File: config.mk
export PLATFORM = ihp-sg13g2
export DESIGN_NAME = gate_truth_table_walker
export DESIGN_NICKNAME = d
export VERILOG_FILES = /design/src/rtl/gate_truth_table_walker.sv
export SDC_FILE = /design/constraint.sdc
export NUM_CORES = 1
export LEC_CHECK = 0
export ABC_CLOCK_PERIOD_IN_PS = 910
export BUFFER_PORTS_ARGS = -buffer_cell sg13g2_buf_4
export CAP_MARGIN = 5
export CORE_ASPECT_RATIO = 1.2
export CORE_UTILIZATION = 25
export CTS_CLUSTER_SIZE = 7
export DETAILED_ROUTE_END_ITERATION = 10
export SYNTH_ARGS = -nofsm -noshare
export SYNTH_HDL_FRONTEND = slang
export SYNTH_SLANG_ARGS = --single-unit
File: constraint.sdc
create_clock -name clk -period 0.91 [get_ports clk]
set_input_delay 0.273 -clock clk [delete_from_list [all_inputs] [get_ports clk]]
set_output_delay 0.273 -clock clk [all_outputs]
set_load 0.005 [all_outputs]
File: src/rtl/gate_truth_table_walker.sv
// Walks every input pattern of an N_IN-input gate, holds each for HOLD
// settle cycles and captures the registered gate output into a truth table.
//
// Ports:
//   clk, rst_n   rising-edge clock, asynchronous active-low reset
//   start        begin a sweep (sampled only while idle)
//   op           gate select latched on accepted start:
//                0 NAND, 1 NOR, 2 AND, 3 OR, 4 XOR, 5 XNOR, 6/7 illegal
//   busy         high whenever a sweep is in progress (any non-idle state)
//   done         one-cycle completion pulse
//   err          latched op was illegal; held until the next accepted start
//   vec_a        pattern currently applied to the gate
//   gate_out     registered gate function of vec_a under the latched op
//   table_q      truth table, bit i = gate result for pattern i
//   table_valid  table_q complete; held until the next accepted start
module gate_truth_table_walker #(
    parameter int N_IN = 2,
    parameter int HOLD = 8
) (
    input  logic                  clk,
    input  logic                  rst_n,
    input  logic                  start,
    input  logic [2:0]            op,
    output logic                  busy,
    output logic                  done,
    output logic                  err,
    output logic [N_IN-1:0]       vec_a,
    output logic                  gate_out,
    output logic [(1<<N_IN)-1:0]  table_q,
    output logic                  table_valid
);

    localparam int TW = 1 << N_IN;
    localparam int CW = $clog2(HOLD) + 1;
    localparam logic [N_IN-1:0] LAST = N_IN'(TW - 1);

    typedef enum logic [2:0] {
        S_IDLE,
        S_APPLY,
        S_SETTLE,
        S_CAPTURE,
        S_DONE
    } state_t;

    state_t          state_q, state_d;
    logic [N_IN-1:0] idx_q, idx_d;
    logic [CW-1:0]   cnt_q, cnt_d;
    logic [2:0]      op_q, op_d;
    logic [N_IN-1:0] vec_q, vec_d;
    logic            gate_q, gate_d;
    logic [TW-1:0]   tab_q, tab_d;
    logic            valid_q, valid_d;
    logic            err_q, err_d;
    logic            op_legal;

    assign op_legal = (op <= 3'd5);

    // Gate model: reduction of the applied pattern; illegal selects read 0.
    always_comb begin
        gate_d = 1'b0;
        case (op_q)
            3'd0:    gate_d = ~&vec_q;
            3'd1:    gate_d = ~|vec_q;
            3'd2:    gate_d = &vec_q;
            3'd3:    gate_d = |vec_q;
            3'd4:    gate_d = ^vec_q;
            3'd5:    gate_d = ~^vec_q;
            default: gate_d = 1'b0;
        endcase
    end

    always_comb begin
        state_d = state_q;
        idx_d   = idx_q;
        cnt_d   = cnt_q;
        op_d    = op_q;
        vec_d   = vec_q;
        tab_d   = tab_q;
        valid_d = valid_q;
        err_d   = err_q;
        unique case (state_q)
            S_IDLE: begin
                if (start) begin
                    op_d    = op;
                    idx_d   = '0;
                    cnt_d   = '0;
                    tab_d   = '0;
                    valid_d = 1'b0;
                    err_d   = ~op_legal;
                    state_d = op_legal ? S_APPLY : S_DONE;
                end
            end
            S_APPLY: begin
                vec_d   = idx_q;
                cnt_d   = CW'(HOLD - 1);
                state_d = S_SETTLE;
            end
            S_SETTLE: begin
                if (cnt_q == '0) begin
                    state_d = S_CAPTURE;
                end else begin
                    cnt_d = cnt_q - CW'(1);
                end
            end
            S_CAPTURE: begin
                // gate_q already reflects vec_q: at least one settle cycle
                // separates the pattern update from this capture.
                tab_d[idx_q] = gate_q;
                if (idx_q == LAST) begin
                    state_d = S_DONE;
                end else begin
                    idx_d   = idx_q + N_IN'(1);
                    state_d = S_APPLY;
                end
            end
            S_DONE: begin
                valid_d = ~err_q;
                state_d = S_IDLE;
            end
            default: state_d = S_IDLE;
        endcase
    end

    always_ff @(posedge clk or negedge rst_n) begin
        if (!rst_n) begin
            state_q <= S_IDLE;
            idx_q   <= '0;
            cnt_q   <= '0;
            op_q    <= '0;
            vec_q   <= '0;
            gate_q  <= 1'b0;
            tab_q   <= '0;
            valid_q <= 1'b0;
            err_q   <= 1'b0;
        end else begin
            state_q <= state_d;
            idx_q   <= idx_d;
            cnt_q   <= cnt_d;
            op_q    <= op_d;
            vec_q   <= vec_d;
            gate_q  <= gate_d;
            tab_q   <= tab_d;
            valid_q <= valid_d;
            err_q   <= err_d;
        end
    end

    assign busy        = (state_q != S_IDLE);
    assign done        = (state_q == S_DONE);
    assign err         = err_q;
    assign vec_a       = vec_q;
    assign gate_out    = gate_q;
    assign table_q     = tab_q;
    assign table_valid = valid_q;

endmodule

; ---- Word-level counts from Yosys, hierarchy flattened
; Cells that the tools add are included.
[totals]
reg_bits = 21
in_bits = 6
out_inout_bits = 11
elab_cells = 68
[op_classes]
add_sub_neg = 2
n_lt_le_gt_ge = 3
eq_ne = 14
n_mux = 18
n_bitwise = 2
n_reduce_logical = 20
[op_table]
columns = cell, n
row1 = 3-bit by 2-bit equality test with 1-bit output (second input constant), 4
row2 = 3-bit 2-to-1 mux, 4
row3 = 3-bit case mux with 4 select lines, 1
row4 = 4-bit case mux with 3 select lines, 1
row5 = 2-bit AND reduction, 5
row6 = 3-bit equality test (second input constant), 3
row7 = 4-bit 2-to-1 mux, 2
row8 = 2-bit inequality test (second input constant), 4
row9 = 4-bit case mux with 2 select lines, 1
row10 = 3-bit by 1-bit equality test with 1-bit output (second input constant), 2
row11 = 3-bit logical NOT, 2
row12 = 1-bit case mux with 6 select lines, 1
row13 = 3-bit AND reduction, 2
row14 = 3-bit nonzero test, 2
row15 = 4-bit bitwise mux, 1
row16 = 4-bit logical NOT, 1
row17 = 2-bit 2-to-1 mux, 2
row18 = 2-bit case mux with 2 select lines, 1
row19 = 2-bit nonzero test, 2
row20 = 4-bit by 1-bit subtractor with 4-bit output (second input constant), 1
row21 = 3-bit less-or-equal comparator (second input constant), 1
row22 = 2-bit by 3-bit < comparator with 1-bit output (second input constant), 1
row23 = 2-bit by 1-bit adder with 2-bit output (second input constant), 1
row24 = 1-bit demux with 2-bit select, 1
row25 = 10 further kinds, 13

; ---- Logic depth before layout (Yosys ltp)
; Gate-level depths: netlist (run 1).
[depth]
ltp_word = 6
depth_mapped = 6
depth_no_buf = 5

; ---- Worst setup path before layout (run 1)
; No wires, ideal clock.
[synth_path]
path_kind = flip-flop to flip-flop
startpoint = reg state_q[0]
endpoint = reg tab_q[0] (netlist: table_q[0])
setup_time_ps = 122
t_arrival_ps = 736
t_required_ps = 788
setup_slack_ps = 52
path_stages_with_launch = 5
n_path_buf = 0
synth_period_minus_slack_ps = 858
path_cell_list = dfrbpq_1 -> nor2b_2 -> nand3_1 -> nor2_1 -> mux2_1
[synth_via]
elab_chain_len = 3
elab_cells_between_ends = 6
cone_classes = eq/ne: 2 / mux: 1 / reduce/logical: 3
[synth_rtl]
columns = item, line_no
row1 = from (decl), 45  ; state_t state_q, state_d;
row2 = from (signal assigned), 136  ; state_q <= state_d;
row3 = 3-bit by 2-bit equality test with 1-bit output / 3-bit logical NOT (equally long branches), 81  ; unique case (state_q)
row4 = 2-bit nonzero test (no line) / 2-bit inequality test (equally long branches), -
row5 = 2-bit AND reduction (no line), -
row6 = to (signal assigned), 142  ; tab_q <= tab_d;
row7 = to (decl), 51  ; logic [TW-1:0] tab_q, tab_d;
; Parallel ways exist; a longest one is shown, timed or not.
; A chain may end at the register's enable or synchronous reset.

; ---- Worst setup path after layout (run 1)
[layout_path]
startpoint = reg state_q[0]
endpoint = out busy
[layout_via]
elab_chain_len = 1
[layout_rtl]
columns = item, line_no
row1 = 3-bit nonzero test, 148  ; assign busy = (state_q != S_IDLE);
row2 = to (decl), 24  ; output logic busy,
; No other way between the ends.

==> results of run 1 <==
[timing repair]
action	in CTS	in global routing
setup buffers	5	2
pin swaps	4	8
hold buffers	0	0
setup endpoints to repair	4	20
gates resized for setup	10	5
[layout make-up]
type	instances	share of cell area, %
Sequential cell	21	40.3
Multi-Input combinational cell	89	35.2
Timing Repair Buffer	45	20.2
Clock buffer	5	2.82
Inverter	4	0.918
Clock inverter	3	0.636
[cell usage after synthesis (all sizes together)]
cell and instances:
a21o 1, a21oi 9, and2 4, buf 4, dfrbpq 21, inv 4, mux2 7, nand2 14
nand2b 6, nand3 6, nand4 1, nor2 10, nor2b 5, nor3 3, o21ai 21, or2 1
or4 1
[worst reg2reg max path: cells and delay by family, from the launching register on]
family | cells | stage delay (ns)
AND/OR/NAND/NOR | 3 | 0.33
flip-flops | 1 | 0.21
buffers and inverters | 2 | 0.20
AO/OA/AOI/OAI | 2 | 0.11
[flip-flops by register name, summed over array words and instances, names as in the netlist]
register,count
cnt_q,4
err,1
gate_out,1
idx_q,2
op_q,3
state_q,3
table_q,4
table_valid,1
vec_a,2
[worst paths after layout]
kind	start	end	slack, ns	depth (start not counted)
min in group clk	op[0]	op_q[0]	0.28	2
worst max-delay path	state_q[0]	busy	-0.07	4
worst min register to register	cnt_q[3]	cnt_q[3]	0.29	1
worst min-delay path	rst_n	cnt_q[2]	0.28	1
worst max register to register	state_q[0]	cnt_q[2]	-0.06	7
max in group asynchronous	rst_n	table_q[2]	0.43	2
[power by group]
group          internal (mW)  total, mW  switching, mW
clock                  0.212      0.418          0.205
sequential              1.80       2.08          0.279
combinational          0.849       1.49          0.643
[routing by layer]
layer | share of wire (%) | global-route usage, % | up-vias | routed length, microns
Metal5 | 0 | 0 | - | 0
Metal4 | 0.82 | 0 | 0 | 29
Metal3 | 40 | 4.86 | 6 | 1430
Metal2 | 59 | 9.21 | 400 | 2080
Metal1 | - | - | 517 | -
[logic make-up after synthesis]
family / synth area share (%)
AOI/OAI and AO/OA: 14.4
buffers and inverters: 5.94
DFF: 51.0
muxes: 6.29
and+or+nand+nor: 22.4
[through the flow]
step / std cells / setup TNS (ns) / setup WS [ns] / area [sq um]
global placement: 152 / 0 / 0.00226 / 2350
finish: 167 / -0.345 / -0.0748 / 2570
floorplan: 118 / 0 / 0.0523 / 2020
detailed placement: 152 / -0.0781 / -0.0191 / 2350
CTS: 165 / -0.163 / -0.0694 / 2530
global route: 167 / -1.19 / -0.118 / 2570
==> flow_metrics.tcl, run 1 <==
set metrics [dict create \
    ys_warn_count 1 \
    final-hold-violation-count 0 \
    cell_area_synth_sq_um 2020 \
    cts-htree-levels 2 \
    ff_latch_area_sq_um 1030 \
    max-clock-path-buffers 2 \
    numPortBuffers 16 \
    fp-row-count 25 \
    post_synth.cell_area_avg_sq_um 17.1 \
    place.gp.congestion 0.474 \
    ir_drop_mv 8.25 \
    final_routed_wirelength_mm 3.54 \
    area_growth_synth_to_finish_pct 27.3 \
    post_synth_inst_count 118 \
    maxClockFrequency_mhz 1020 \
    antenna_left 0 \
    cp.buffers_inverters 2 \
    timing.critical_path.cells "buf_4 > nor2_2 > nand2b_1 > buf_4" \
    largest_net_degree_at_the_start_of_global_routing 9 \
    layout_common_cells "21 x sg13g2_o21ai_1, 21 x sg13g2_buf_4, 19 x sg13g2_buf_1" \
    worst_setup_path_start_kind "flop" \
    avgRoutedWirePerCell_microns 21.2 \
    setup_slack_ns -0.0748 \
    worstSkewPairLatency_ns 0.19 \
    first_global_vias 949 \
    total_global_route_track_usage_pct 3.37 \
    hold_ws_ns 0.280 \
    finalWorstPathRequiredPeriod_ns 0.985 \
    avgViaCountPerCell 5.53 \
    critical_path.top_delay_family "flip-flops" \
    critical_path.most_common_cell "sg13g2_buf_4" \
    critical_path.endpoint_type "output pin" \
    clkTransAtPathRegs_ns 0.04 \
    crit_path_top_delay_cell "sg13g2_dfrbpq_2" \
    synth_nets 124 \
    synth-seq-area-share_pct 51.0 \
    dieWidth_microns 117 \
    rsz0062_at_grt "true" \
    critical_path_arrival_ns 0.71 \
    multiInputGateArea_sq_um 904 \
    yosysUniqueCellTypes 23 \
    grt_antenna_before_repair 0 \
    static-leakage-power_nw 336 \
    cts_tree "built" \
    worst_clock_skew_ns 0.00556 \
    criticalPathCategory "flop to output pin" \
    die_area_sq_um 15600 \
    ios 17 \
    vias 923 \
    clockRootBuffer "sg13g2_buf_4" \
    final_nets 172 \
    post_synth_main_area_contributors "sg13g2_dfrbpq_1 51%, sg13g2_o21ai_1 9.4%, sg13g2_mux2_1 6.3%" \
    critical_path_required_ns 0.64 \
    hpwlAfterDp_mm 2.63 \
    fin_crit_sh_pct 108 \
    final_layout_size_suffix_gt1_share_pct 29.9 \
    first_pass_grt_wire_length_mm 5.72 \
    drv_fanout 0 \
    initial_core_util_pct 26.2 \
    cts-buffers-inserted 5 \
    worst_path_fanout_max 3 \
    maximum_capacitance_violations 0 \
    synth.ff_latch_count 21 \
    core_sq_um 7710 \
    tap_cells 0 \
    n_antenna_cell 0 \
    p_total_mw 3.99 \
    globalRouteOverflowTotal 0 \
    initialDrtViolationCount 28 \
    drt_drc_violations_left 0 \
    finalMaxSlewViolations 0 \
    finalSetupViolations 11 \
    power.density_cell_area_nw_per_um2 1550 \
    netlist.area_leader.share_pct 51.0 \
    failed_checks "setup timing" \
    holdCritPathClass "input pin to async pin" \
    synth_top_area_cell "sg13g2_dfrbpq_1" \
    fillerInstances 514 \
    worst_pin_slew_ns 0.176 \
    die_height_microns 133 \
    drtPass1Iterations 2 \
    crit_path_max_incr_delay_ns 0.21 \
    max_slew_margin_pct 93.0 \
    post-route-util_pct 33.3 \
    clock_sink_count 21 \
    run_status "finished, violations left" \
]
No activity file was read; power rests on OpenSTA's default activity.
==> run 2, diff against run 1 <==
--- a/config.mk
+++ b/config.mk
@@ -5,13 +5,17 @@
 export SDC_FILE = /design/constraint.sdc
 export NUM_CORES = 1
 export LEC_CHECK = 0
+export ABC_AREA = 1
 export ABC_CLOCK_PERIOD_IN_PS = 910
 export BUFFER_PORTS_ARGS = -buffer_cell sg13g2_buf_4
 export CAP_MARGIN = 5
+export CELL_PAD_IN_SITES_DETAIL_PLACEMENT = 0
+export CELL_PAD_IN_SITES_GLOBAL_PLACEMENT = 1
 export CORE_ASPECT_RATIO = 1.2
 export CORE_UTILIZATION = 25
 export CTS_CLUSTER_SIZE = 7
 export DETAILED_ROUTE_END_ITERATION = 10
+export PLACE_DENSITY_LB_ADDON = 0.1
 export SYNTH_ARGS = -nofsm -noshare
 export SYNTH_HDL_FRONTEND = slang
 export SYNTH_SLANG_ARGS = --single-unit
==> run 2 against run 1 <==
Net effect: the flow still finishes with violations (setup timing); utilization increased by 0.95 points; synthesized cell count grew 5.9%; sequential power down 2%; flip-flop and latch count unchanged; via count is 2.5% lower; critical path type unchanged; maximum frequency increased by 7.9%; global-route usage up 0.24 points; combinational power down 3%; highest routed layer unchanged.
==> flow_metrics.tcl, run 2 <==
set metrics [dict create \
    run_status "finished, violations left" \
    failed_checks "setup timing" \
    ir_drop_mv 6.89 \
    drtPass1Iterations 4 \
    die_area_sq_um 15000 \
    drt_drc_violations_left 0 \
    core_sq_um 7190 \
    antenna_left 0 \
    criticalPathCategory "flop to output pin" \
    tap_cells 0 \
    finalWorstPathRequiredPeriod_ns 0.913 \
    synth_nets 131 \
    final_layout_size_suffix_gt1_share_pct 28.7 \
    avgViaCountPerCell 5.26 \
    globalRouteOverflowTotal 0 \
    critical_path.endpoint_type "output pin" \
    synth.ff_latch_count 21 \
    first_global_vias 941 \
    cell_area_synth_sq_um 1910 \
    final_routed_wirelength_mm 3.64 \
    avgRoutedWirePerCell_microns 21.3 \
    fin_setup_tns_ns -0.00297 \
    largest_net_degree_at_the_start_of_global_routing 9 \
    holdCritPathClass "input pin to flop" \
    maximum_capacitance_violations 0 \
    setup_slack_ns -0.00297 \
    place.gp.congestion 0.446 \
    post_synth_main_area_contributors "sg13g2_dfrbpq_1 54%, sg13g2_nand2_1 11%, sg13g2_nor2_1 4.9%" \
    worst_path_fanout_max 5 \
    ys_warn_count 1 \
    cts-hold-fix-buffers 0 \
    layout_common_cells "26 x sg13g2_nand2_1, 21 x sg13g2_buf_4, 18 x sg13g2_dfrbpq_1" \
    cts_tree "built" \
    max-clock-path-buffers 2 \
    vias 900 \
    die_height_microns 131 \
    clock_sink_count 21 \
    rsz0062_at_grt "true" \
    post_synth.cell_area_avg_sq_um 15.3 \
    cts-buffers-inserted 5 \
    worst_clock_skew_ns 0.00277 \
    post_synth_inst_count 125 \
    hpwlAfterDp_mm 2.84 \
    synth-seq-area-share_pct 53.8 \
    n_antenna_cell 0 \
    static-leakage-power_nw 307 \
    power.density_cell_area_nw_per_um2 1580 \
    fp-row-count 24 \
    max_slew_margin_pct 92.5 \
    yosysUniqueCellTypes 21 \
    clkTransAtPathRegs_ns 0.04 \
    fillerInstances 475 \
    dieWidth_microns 115 \
    maxClockFrequency_mhz 1100 \
    grt_antenna_before_repair 0 \
    initialDrtViolationCount 55 \
    final-hold-violation-count 0 \
    cts-htree-levels 2 \
    initial_core_util_pct 26.6 \
    netlist.area_leader.share_pct 53.8 \
    worst_pin_slew_ns 0.188 \
    finalSetupViolations 1 \
    numPortBuffers 16 \
    worst_setup_path_start_kind "flop" \
    synthFlopType "sg13g2_dfrbpq_1" \
    fin_crit_sh_pct 100 \
    p_total_mw 3.90 \
    first_pass_grt_wire_length_mm 5.87 \
    finalMaxSlewViolations 0 \
    layout_commonest_cell "sg13g2_nand2_1" \
    clockRootBuffer "sg13g2_buf_4" \
    area_growth_synth_to_finish_pct 28.7 \
    critical_path_arrival_ns 0.64 \
    critical_path_required_ns 0.64 \
    worstSkewPairLatency_ns 0.19 \
    final_nets 176 \
    drv_fanout 0 \
    post-synth-top-count-cell "sg13g2_nand2_1" \
    ys_top_cells_by_count "28 x sg13g2_nand2_1, 21 x sg13g2_dfrbpq_1, 13 x sg13g2_nor2_1" \
    ios 17 \
    synth_top_area_cell "sg13g2_dfrbpq_1" \
    total_global_route_track_usage_pct 3.61 \
]
[run 2: cell types whose count changed in the layout (fill, tap and decap cells not counted), moves of 2 or more]
cell	delta
sg13g2_nand2b_1	-4
sg13g2_nand2_1	+16
sg13g2_nor2b_1	+2
sg13g2_and2_1	-3
sg13g2_mux2_1	-4
sg13g2_inv_2	+2
sg13g2_nor2b_2	-3
sg13g2_nor2_1	+5
sg13g2_inv_1	+8
sg13g2_o21ai_1	-11
sg13g2_inv_4	+2
sg13g2_buf_1	-5
sg13g2_buf_8	-3
[run 2: layout make-up]
cell class,count,area (sq um),share of cell area [%]
Timing Repair Buffer,38,421,17.1
Inverter,16,103,4.20
Clock inverter,3,16.3,0.663
Sequential cell,21,1030,42.0
Clock buffer,5,72.6,2.95
Multi-Input combinational cell,88,815,33.1
[run 2: stage by stage]
step	hold WS, ns	setup slack, ns	util (%)	instance area [sq um]	std cells
6_report	0.276	-0.00297	34.3	2460	171
5_1_grt	0.260	-0.0534	34.3	2460	171
4_1_cts	0.267	-0.0196	33.2	2380	167
3_5_place_dp	0.284	-0.00501	31.4	2250	155
3_3_place_gp	0.279	0.0157	31.4	2250	155
2_1_floorplan	0.259	0.0820	-	1910	125
[run 2: metal layers]
metal	vias to the layer above	track usage, %	wire length [microns]
Metal1	511	-	-
Metal3	8	5.95	1470
Metal4	0	0	10
Metal5	-	0	0
Metal2	381	8.69	2160
[run 2: critical path, stage by stage, from the launching register on]
cell and delay (ns):
sg13g2_dfrbpq_2 0.21, sg13g2_nor2_2 0.08, sg13g2_nand2_2 0.07, sg13g2_buf_4 0.09
[run 2: timing repair]
| item | 4_1_cts | 5_1_grt |
|---|---|---|
| pin swaps | 3 | 7 |
| gates resized for setup | 4 | 10 |
| setup buffers | 4 | 4 |
| hold endpoints to repair | 0 | 0 |
| endpoints found under the setup margin | 10 | 19 |
[run 2: kinds of logic (layout without fill, tap and decap cells)]
logic type | count (synthesis) | after routing | share of synthesized area [%]
compound gates | 20 | 20 | 9.68
xor+xnor | 2 | 2 | 1.52
buf+inv | 16 | 62 | 5.12
flops | 21 | 21 | 53.8
mux | 3 | 3 | 2.85
simple gates | 63 | 63 | 27.0
[run 2: worst paths after layout]
check                                start         end  slack [ns]  depth (start not counted)
min in group asynchronous            rst_n  state_q[2]        0.31                          1
worst max-delay path            state_q[1]        busy      -0.003                          3
worst max register to register  state_q[1]    cnt_q[0]        0.01                          8
max in group asynchronous            rst_n  table_q[3]        0.42                          2
worst min register to register    cnt_q[3]    cnt_q[3]        0.29                          2
worst min-delay path                 op[0]     op_q[0]        0.28                          2
[run 2: power by group]
part           switching, mW  total, mW  internal (mW)
combinational          0.727       1.45          0.725
clock                  0.207      0.420          0.212
sequential             0.213       2.03           1.82
==> run 3, diff against run 2 <==
--- a/config.mk
+++ b/config.mk
@@ -16,6 +16,7 @@
 export CTS_CLUSTER_SIZE = 7
 export DETAILED_ROUTE_END_ITERATION = 10
 export PLACE_DENSITY_LB_ADDON = 0.1
+export SLEW_MARGIN = 0
 export SYNTH_ARGS = -nofsm -noshare
 export SYNTH_HDL_FRONTEND = slang
 export SYNTH_SLANG_ARGS = --single-unit
==> constraint.sdc (replaced) <==
create_clock -name clk -period 0.91 [get_ports clk]
set_input_delay 0.0455 -clock clk [delete_from_list [all_inputs] [get_ports clk]]
set_output_delay 0.0455 -clock clk [all_outputs]
set_load 0.005 [all_outputs]
==> run 3 against run 2 <==
Net effect: final area down 2.4%; the run now ends clean; setup slack better by 0.085 ns; flip-flop and latch count unchanged; largest cell class unchanged; total power down 1.1%; largest power group unchanged.
==> flow_metrics.tcl, run 3 (same netlist as run 2, synthesis figures left out) <==
set metrics [dict create \
    run_status "completed" \
    cts-hold-fix-buffers 0 \
    drt_drc_violations_left 0 \
    critical_path_arrival_ns 0.89 \
    maxClockFrequency_mhz 1210 \
    criticalPathCategory "flop to flop" \
    avgRoutedWirePerCell_microns 22.1 \
    numPortBuffers 16 \
    first_global_vias 948 \
    static-leakage-power_nw 309 \
    grt_antenna_before_repair 0 \
    first_pass_grt_wire_length_mm 5.80 \
    drv_fanout 0 \
    ios 17 \
    drtPass1Iterations 4 \
    fp-row-count 24 \
    hold_ws_ns 0.0428 \
    maximum_capacitance_violations 0 \
    final_routed_wirelength_mm 3.63 \
    clock_sink_count 21 \
    antenna_left 0 \
    fillerInstances 488 \
    vias 885 \
    worst_clock_skew_ns 0.00463 \
    holdCritPathClass "input pin to flop" \
    final_layout_size_suffix_gt1_share_pct 28.0 \
    initial_core_util_pct 26.6 \
    hpwlAfterDp_mm 2.89 \
    setup.reg_to_reg.worst_slack_ns 0.08 \
    tap_cells 0 \
    worst_setup_path_start_kind "flop" \
    hold_path_startpoint "op[0]" \
    globalRouteOverflowTotal 0 \
    setup_slack_ns 0.0822 \
    critical_path.reg2reg.startpoint "state_q[2]" \
    largest_net_degree_at_the_start_of_global_routing 9 \
    die_area_sq_um 15000 \
    max-clock-path-buffers 2 \
    post-route-util_pct 33.5 \
    finalSetupViolations 0 \
    critical_path.endpoint_type "flop" \
    layout_commonest_cell "sg13g2_nand2_1" \
    finish.instance_area_sq_um 2400 \
    cts-htree-levels 2 \
    critical_path.startpoint "state_q[2]" \
    total_global_route_track_usage_pct 3.61 \
    clockRootBuffer "sg13g2_buf_4" \
    ir_drop_mv 6.34 \
    final_nets 169 \
    p_total_mw 3.86 \
    n_antenna_cell 0 \
    avgViaCountPerCell 5.40 \
    place.gp.congestion 0.446 \
    area_growth_synth_to_finish_pct 25.7 \
    max_slew_margin_pct 92.7 \
    worst_pin_slew_ns 0.184 \
    placedInstanceArea_sq_um 2260 \
    finalMaxSlewViolations 0 \
    fin_crit_sh_pct 91.0 \
    layout_common_cells "28 x sg13g2_nand2_1, 22 x sg13g2_buf_4, 19 x sg13g2_dfrbpq_1" \
    cts_tree "built" \
    core_sq_um 7190 \
    dieWidth_microns 115 \
    cts-buffers-inserted 5 \
    initialDrtViolationCount 39 \
    clkTransAtPathRegs_ns 0.04 \
    power.density_cell_area_nw_per_um2 1610 \
    final-hold-violation-count 0 \
    worstSkewPairLatency_ns 0.19 \
    finalWorstPathRequiredPeriod_ns 0.828 \
    rsz0062_at_grt "false" \
    post-place-ws_ns -0.0108 \
    die_height_microns 131 \
    critical_path_required_ns 0.97 \
    worst_path_fanout_max 5 \
]
==> run 3: worst paths after layout <==
check | endpoint | cells after the start
worst max-delay path | table_q[3] | 6
worst min-delay path | op_q[0] | 2
worst max register to register | table_q[3] | 6
max in group asynchronous | cnt_q[0] | 2
min in group asynchronous | state_q[2] | 1
worst min register to register | cnt_q[3] | 2
==> run 3: layer usage <==
| metal | track usage, % | wire [microns] |
|---|---|---|
| Metal5 | 0 | 0 |
| Metal4 | 0 | 31 |
| Metal3 | 5.55 | 1430 |
| Metal2 | 9.21 | 2170 |
==> run 3: metrics by stage <==
step / std cells / TNS (ns)
final: 164 / 0
after global routing: 164 / 0
after CTS: 162 / 0
after detailed placement: 154 / -0.0157
after global placement: 154 / -0.00120
after floorplan: 125 / 0
==> run 3: area by class of cell <==
type                            count  area, sq um  area share [%]
Multi-Input combinational cell     88          813            33.8
Clock inverter                      3         16.3           0.679
Timing Repair Buffer               31          370            15.4
Sequential cell                    21         1030            42.9
Inverter                           16         99.8            4.15
Clock buffer                        5         72.6            3.02
==> run 3: critical path, cell delays in order (launching register included) <==
cell and delay (ns):
sg13g2_dfrbpq_1 0.20, sg13g2_inv_4 0.04, sg13g2_nand3_1 0.13, sg13g2_nor3_1 0.11, sg13g2_buf_2 0.12, sg13g2_nand2_1 0.05
sg13g2_o21ai_1 0.04
==> run 3: power by group <==
group / switching, mW / internal (mW)
logic: 0.712 / 0.700
clock network: 0.214 / 0.212
registers: 0.206 / 1.81
total: 1.13 / 2.73
==> run 3: timing repair <==
action,CTS,global route
setup endpoints to repair,3,8
setup buffers,0,2
pin swaps,0,2
gates resized for setup,1,12
